### src/rtl/error_converge_check.sv
// error_converge_check
//   Convergence test at the end of a FastICA iteration. A start request
//   snapshots 16 absolute errors, 16 candidate weights and a tolerance. The
//   errors are scanned one per cycle for the largest magnitude. That maximum
//   is compared against the tolerance to either commit the weights or
//   request another iteration, with a sticky timeout after MAX_ITER failures.
//
//   Ports
//     clk_conv     : clock, rising edge
//     rstn_conv    : asynchronous active-low reset
//     start_conv   : single-cycle start; i_abs/i_w_new/i_tol valid this cycle
//     i_tol        : tolerance, unsigned magnitude
//     i_abs        : N packed signed errors, element k at [k*DW +: DW]
//     i_w_new      : N packed candidate weights, same packing
//     o_busy       : high while a check is in progress
//     o_done       : one-cycle pulse when the decision is valid
//     o_converged  : decision result, held until the next done
//     o_timeout    : sticky, set once failed checks reach MAX_ITER
//     o_next_iter  : pulse with o_done when another iteration is wanted
//     o_iter       : failed checks since reset or last convergence
//     o_w_final    : committed weights
//     o_max_err    : (CONV_MAXIDX_EN) largest magnitude of the last check
//     o_max_idx    : (CONV_MAXIDX_EN) index of that magnitude
//
//   Optional feature macro: CONV_MAXIDX_EN adds o_max_err / o_max_idx.
module error_converge_check #(
   parameter int DW       = 26,
   parameter int N        = 16,
   parameter int MAX_ITER = 64,
   parameter int IW       = 7
) (
   input  logic            clk_conv,
   input  logic            rstn_conv,
   input  logic            start_conv,
   input  logic [DW-1:0]   i_tol,
   input  logic [N*DW-1:0] i_abs,
   input  logic [N*DW-1:0] i_w_new,
   output logic            o_busy,
   output logic            o_done,
   output logic            o_converged,
   output logic            o_timeout,
   output logic            o_next_iter,
   output logic [IW-1:0]   o_iter,
   output logic [N*DW-1:0] o_w_final
`ifdef CONV_MAXIDX_EN
   ,
   output logic [DW-1:0]   o_max_err,
   output logic [3:0]      o_max_idx
`endif
);

   localparam int XW = $clog2(N);
   localparam logic [XW-1:0] LAST_IDX   = XW'(N - 1);
   localparam logic [IW:0]   MAX_ITER_C = (IW+1)'(MAX_ITER);

   typedef enum logic [1:0] {
      S_IDLE   = 2'd0,
      S_SCAN   = 2'd1,
      S_DECIDE = 2'd2,
      S_DONE   = 2'd3
   } state_t;

   // Magnitude of a signed element; the most negative code has no positive
   // counterpart in DW bits, so it saturates to the largest positive value.
   function automatic logic [DW-1:0] abs_mag(input logic [DW-1:0] e);
      logic [DW-1:0] min_neg;
      min_neg = {1'b1, {(DW-1){1'b0}}};
      if (!e[DW-1]) begin
         abs_mag = e;
      end else if (e == min_neg) begin
         abs_mag = {1'b0, {(DW-1){1'b1}}};
      end else begin
         abs_mag = (~e) + {{(DW-1){1'b0}}, 1'b1};
      end
   endfunction

   state_t          state_r, state_s;
   logic [N*DW-1:0] abs_sh_r, w_sh_r;
   logic [DW-1:0]   tol_sh_r;
   logic [XW-1:0]   idx_r;
   logic [DW-1:0]   max_r;
   logic [XW-1:0]   max_idx_r;
   logic            conv_r;
   logic [DW-1:0]   mag_s;
   logic            conv_s;
   logic [IW:0]     iter_inc_s;

   assign mag_s      = abs_mag(abs_sh_r[idx_r*DW +: DW]);
   assign conv_s     = (max_r < tol_sh_r);
   assign iter_inc_s = {1'b0, o_iter} + {{IW{1'b0}}, 1'b1};

   // State register.
   always_ff @(posedge clk_conv or negedge rstn_conv) begin
      if (!rstn_conv) begin
         state_r <= S_IDLE;
      end else begin
         state_r <= state_s;
      end
   end

   // Next-state decode; starts outside IDLE are simply not looked at.
   always_comb begin
      state_s = state_r;
      case (state_r)
         S_IDLE: begin
            if (start_conv) begin
               state_s = S_SCAN;
            end else begin
               state_s = S_IDLE;
            end
         end
         S_SCAN: begin
            if (idx_r == LAST_IDX) begin
               state_s = S_DECIDE;
            end else begin
               state_s = S_SCAN;
            end
         end
         S_DECIDE: state_s = S_DONE;
         S_DONE:   state_s = S_IDLE;
         default:  state_s = S_IDLE;
      endcase
   end

   // Shadow capture, serial max scan and the convergence decision.
   always_ff @(posedge clk_conv or negedge rstn_conv) begin
      if (!rstn_conv) begin
         abs_sh_r  <= {(N*DW){1'b0}};
         w_sh_r    <= {(N*DW){1'b0}};
         tol_sh_r  <= {DW{1'b0}};
         idx_r     <= {XW{1'b0}};
         max_r     <= {DW{1'b0}};
         max_idx_r <= {XW{1'b0}};
         conv_r    <= 1'b0;
         o_iter    <= {IW{1'b0}};
         o_timeout <= 1'b0;
         o_w_final <= {(N*DW){1'b0}};
`ifdef CONV_MAXIDX_EN
         o_max_err <= {DW{1'b0}};
         o_max_idx <= 4'd0;
`endif
      end else begin
         case (state_r)
            S_IDLE: begin
               if (start_conv) begin
                  abs_sh_r  <= i_abs;
                  w_sh_r    <= i_w_new;
                  tol_sh_r  <= i_tol;
                  idx_r     <= {XW{1'b0}};
                  max_r     <= {DW{1'b0}};
                  max_idx_r <= {XW{1'b0}};
               end
            end
            S_SCAN: begin
               // Strict compare keeps the lowest index on ties.
               if (mag_s > max_r) begin
                  max_r     <= mag_s;
                  max_idx_r <= idx_r;
               end
               idx_r <= idx_r + {{(XW-1){1'b0}}, 1'b1};
            end
            S_DECIDE: begin
               conv_r <= conv_s;
               if (conv_s) begin
                  o_w_final <= w_sh_r;
                  o_iter    <= {IW{1'b0}};
                  o_timeout <= 1'b0;
               end else begin
                  if (iter_inc_s <= MAX_ITER_C) begin
                     o_iter <= iter_inc_s[IW-1:0];
                  end
                  if (iter_inc_s >= MAX_ITER_C) begin
                     o_timeout <= 1'b1;
                  end
               end
`ifdef CONV_MAXIDX_EN
               o_max_err <= max_r;
               o_max_idx <= 4'(max_idx_r);
`endif
            end
            S_DONE: begin
            end
            default: begin
            end
         endcase
      end
   end

   // Handshake outputs, registered; o_timeout has already settled in DECIDE.
   always_ff @(posedge clk_conv or negedge rstn_conv) begin
      if (!rstn_conv) begin
         o_busy      <= 1'b0;
         o_done      <= 1'b0;
         o_converged <= 1'b0;
         o_next_iter <= 1'b0;
      end else begin
         o_busy      <= (state_s != S_IDLE);
         o_done      <= (state_r == S_DONE);
         o_next_iter <= (state_r == S_DONE) & ~conv_r & ~o_timeout;
         if (state_r == S_DONE) begin
            o_converged <= conv_r;
         end
      end
   end

endmodule
### config.mk
export PLATFORM = asap7
export DESIGN_NAME = error_converge_check
export DESIGN_NICKNAME = d
export VERILOG_FILES = /design/src/rtl/error_converge_check.sv
export SDC_FILE = /design/constraint.sdc
export NUM_CORES = 2
export LEC_CHECK = 0
export BUFFER_PORTS_ARGS = -buffer_cell BUFx2_ASAP7_75t_R
export CAP_MARGIN = 25
export CELL_PAD_IN_SITES_DETAIL_PLACEMENT = 1
export CELL_PAD_IN_SITES_GLOBAL_PLACEMENT = 2
export CORE_MARGIN = 1.2
export CORE_UTILIZATION = 41
export CORNER = TC
export DETAILED_ROUTE_END_ITERATION = 8
export GPL_ROUTABILITY_DRIVEN = 0
export PLACE_DENSITY_LB_ADDON = 0.1
export SYNTH_ARGS = -nofsm -noshare
export SYNTH_HDL_FRONTEND = slang
export SYNTH_SLANG_ARGS = --single-unit
### constraint.sdc
# times in ps, capacitances in fF
create_clock -name clk_conv -period 1625 [get_ports clk_conv]
set_input_delay 0 -clock clk_conv [delete_from_list [all_inputs] [get_ports clk_conv]]
set_output_delay 0 -clock clk_conv [all_outputs]
set_load 1 [all_outputs]
==> metrics.txt <==
# DRC=0; net switching power figure=between 2 and 2.5 mW; top cells by area, synth=DFFASRHQNx1 56%, AO21x1 10%, NOR2x1 8.6%, OA21x2 5.0%, NAND2x1 4.6%; Slowest cell on crit path=OR4x1; Die Y-Extent=48.97 um; worst-case clock buffer depth=3; failing checks=negative hold slack, max-slew violations; die area=between 2000 and 2500 um^2; dpl hpwl=around 22 mm; DRT Wirelength=37.91 mm; R2R Path Start=idx_r[0]; Synth cell types=48; CP Data Required Time=1712 ps; Ys Warns=1; Worst path top cell family by delay=simple AND/OR/NAND/NOR gates; Int Pwr=around 3.6 mW; hold path startpoint=i_tol[12]; Worst-path clk slew=between 20 and 25 ps; share of cells above drive strength 1=between 50% and 60%; CTS buffer count=75; port bufs=1288; Hold Slack=-31.83 ps; CP arrival=between 1000 and 1500 ps; count leader, synth=DFFASRHQNx1; Area Overhead vs Synth=51.88%; final hold vios=423; min-delay worst type=input port to register; Finished Layout Cells=roughly 12000; clock share of power=15.9%; Overflow after GRT=0; synthesized netlist cell count=around 5700; ant diodes=0; total core area=around 2100 um^2; outcome=finished with violations; Skew-Pair Late Insertion Delay=approximately 110 ps; final setup vio count=0; Cell Rows=around 170; slowest stage delay, CP=between 100 and 150 ps; Slew @ Worst Pin=roughly 350 ps; Post-Syn Area per Cell=0.1553 um^2; P_leak=about 1000 nW; GRT Resource Usage Total=between 10% and 20%; WL per Instance=3.074 um; FF+latch count, synth=around 1300; CP Cell Sequence=BUFx6f -> INVx2 -> BUFx3 -> AND2x4 -> AOI221x1 -> OR4x1 -> AO221x1 -> OR5x1 -> OR4x1 -> AND3x1 -> OR5x1 -> OR5x1 -> OR4x1 -> NAND3x2 -> OAI21x1 -> AO21x2; Num Clock Sinks=between 1000 and 1500; top-area cell type share of the netlist area=~56%; setup tns final=0 ps; fin nets=between 10000 and 15000; sequential share of power=33.9%; Synth top cells by count=1318 x DFFASRHQNx1, 1022 x AO21x1, 871 x NOR2x1; Gate power share=about half; post-synthesis sequential area ratio=a little under three fifths; WS Path Type=register to register; worst rel slew slack=-9.665%; Clock Skews=~16 ps; WP buf/inv=3; layout filler cell count=approximately 17000; Iteration-0 DRC Markers=about 2500; Yosys top cell by area=DFFASRHQNx1; number of global-route vias before repair=about 66000; Final Cycle Share=a little over two thirds; worst IR drop on VDD=~2500 uV; crit end category=register; CP max FO=87; Setup crit start=idx_r[0]; RSZ-0062 raised after global routing=no; htree depth=3; Initial Utilization=around two fifths; synthesized cell area=approximately 900 um^2; Max Fclk=~0.87 GHz; Via-to-Cell Ratio=a little over 7; dominant synthesized flop cell=DFFASRHQNx1; DR pass1 iterations=6; post-CTS setup buffers=0; Post-synth ARST share=between 90% and 100%; largest net degree at the start of global routing=roughly 180; DP Cell Count=8429; Final ANT Viol Nets=0; CTS root buf=BUFx16f; PwrDens=4151 nW/um^2; Startpoint Class=register; Ports=roughly 1300; CTS tree=done; first-pass GRT wire length=43.25 mm; Max-Cap Viols=0; final slew viol count=approximately 70; vias post-DR=between 80000 and 90000; Die X=approximately 50 um; minimum clock period=~1200 ps; Switching Share=36.55%
-- cell families after synthesis --
| group | after synthesis | share of synthesized area [%] |
|---|---|---|
| xor+xnor | 33 | 0.5968 |
| buf+inv | 887 | 5.761 |
| compound gates | 1774 | 20.27 |
| other cells | 1 | 0.004918 |
| flops | 1318 | 56.18 |
| fa+ha+maj | 14 | 0.2066 |
| simple gates | 1701 | 16.98 |
-- metrics by stage --
step	power, mW	setup WS (ps)	utilization [%]	instance area, um^2	hold WS (ps)
finish	5.607	474.2	62.92	1351	-31.83
global placement	4.089	560.7	48.03	1031	7.277
global route	5.734	491.5	62.92	1351	-39.23
CTS	5.271	544.1	55.78	1197	-95.35
floorplan	3.629	910.8	-	946.9	-21.16
detailed placement	4.115	541.5	48.05	1031	6.706
-- flip-flops by register name (all words and copies together) (netlist names) --
name / flops
abs_sh_r: 416
conv_r: 1
idx_r: 4
max_r: 25
o_busy: 1
o_converged: 1
o_done: 1
o_iter: 7
o_next_iter: 1
o_timeout: 1
o_w_final: 416
state_r: 2
tol_sh_r: 26
w_sh_r: 416
-- worst min-delay path, cell delays in order --
cell,delay (ps)
BUFx2,16
BUFx2,18
BUFx2,17
AO21x1,20
BUFx2,18
-- power groups by stage --
stage	registers, mW	logic, mW	clock network (mW)
global placement	1.89	2.19	0
floorplan	1.79	1.84	0
finish	1.90	2.81	0.894
CTS	1.88	2.51	0.890
detailed placement	1.89	2.22	0
global route	1.91	2.90	0.919
-- path summary, 6_finish.rpt --
check	to	slack, ps	cells after the start
setup / recovery	max_r[10]	474	16
hold / removal	tol_sh_r[12]	-32	5
setup reg to reg	max_r[10]	474	16
hold reg to reg	o_w_final[357]	62	2
max in group asynchronous	o_w_final[84]	1162	9
min in group asynchronous	w_sh_r[315]	8	5
-- what timing repair did --
item / 4_1_cts / 5_1_grt
setup endpoints to repair: 0 / 0
hold buffers: 1712 / 2056
endpoints found under the hold margin: 1188 / 864
-- cells in the final DEF (no fill, tap or decap), types with 46 or more instances in the layout --
cell type / n
AND2x2: 159
AND3x1: 68
AO21x1: 1022
AO221x1: 46
BUFx2: 5059
BUFx24: 76
DFFASRHQNx1: 1318
INVx1: 493
NAND2x1: 467
NOR2x1: 870
OA211x2: 66
OA21x2: 439
TIEHIx1: 1318
-- cell type report --
type | instances | area, um^2 | share of cell area, %
timing repair buffer | 5123 | 379.6 | 28.10
clock inverter | 19 | 2.799 | 0.2072
tie | 1318 | 57.65 | 4.268
inverter | 496 | 21.77 | 1.612
tap | 428 | 12.48 | 0.9240
clock buffer | 110 | 38.19 | 2.827
sequential | 1318 | 499.6 | 36.99
multi-input combinational | 3522 | 338.6 | 25.07
-- per-layer routing --
metal / GRT usage [%] / routed length [um]
M2: 33.22 / 11390
M3: 28.67 / 18480
M4: 7.759 / 6087
M5: 3.940 / 1913
M6: 0.1851 / 36
M7: 0 / 3
(Power assumes the default switching activity.)
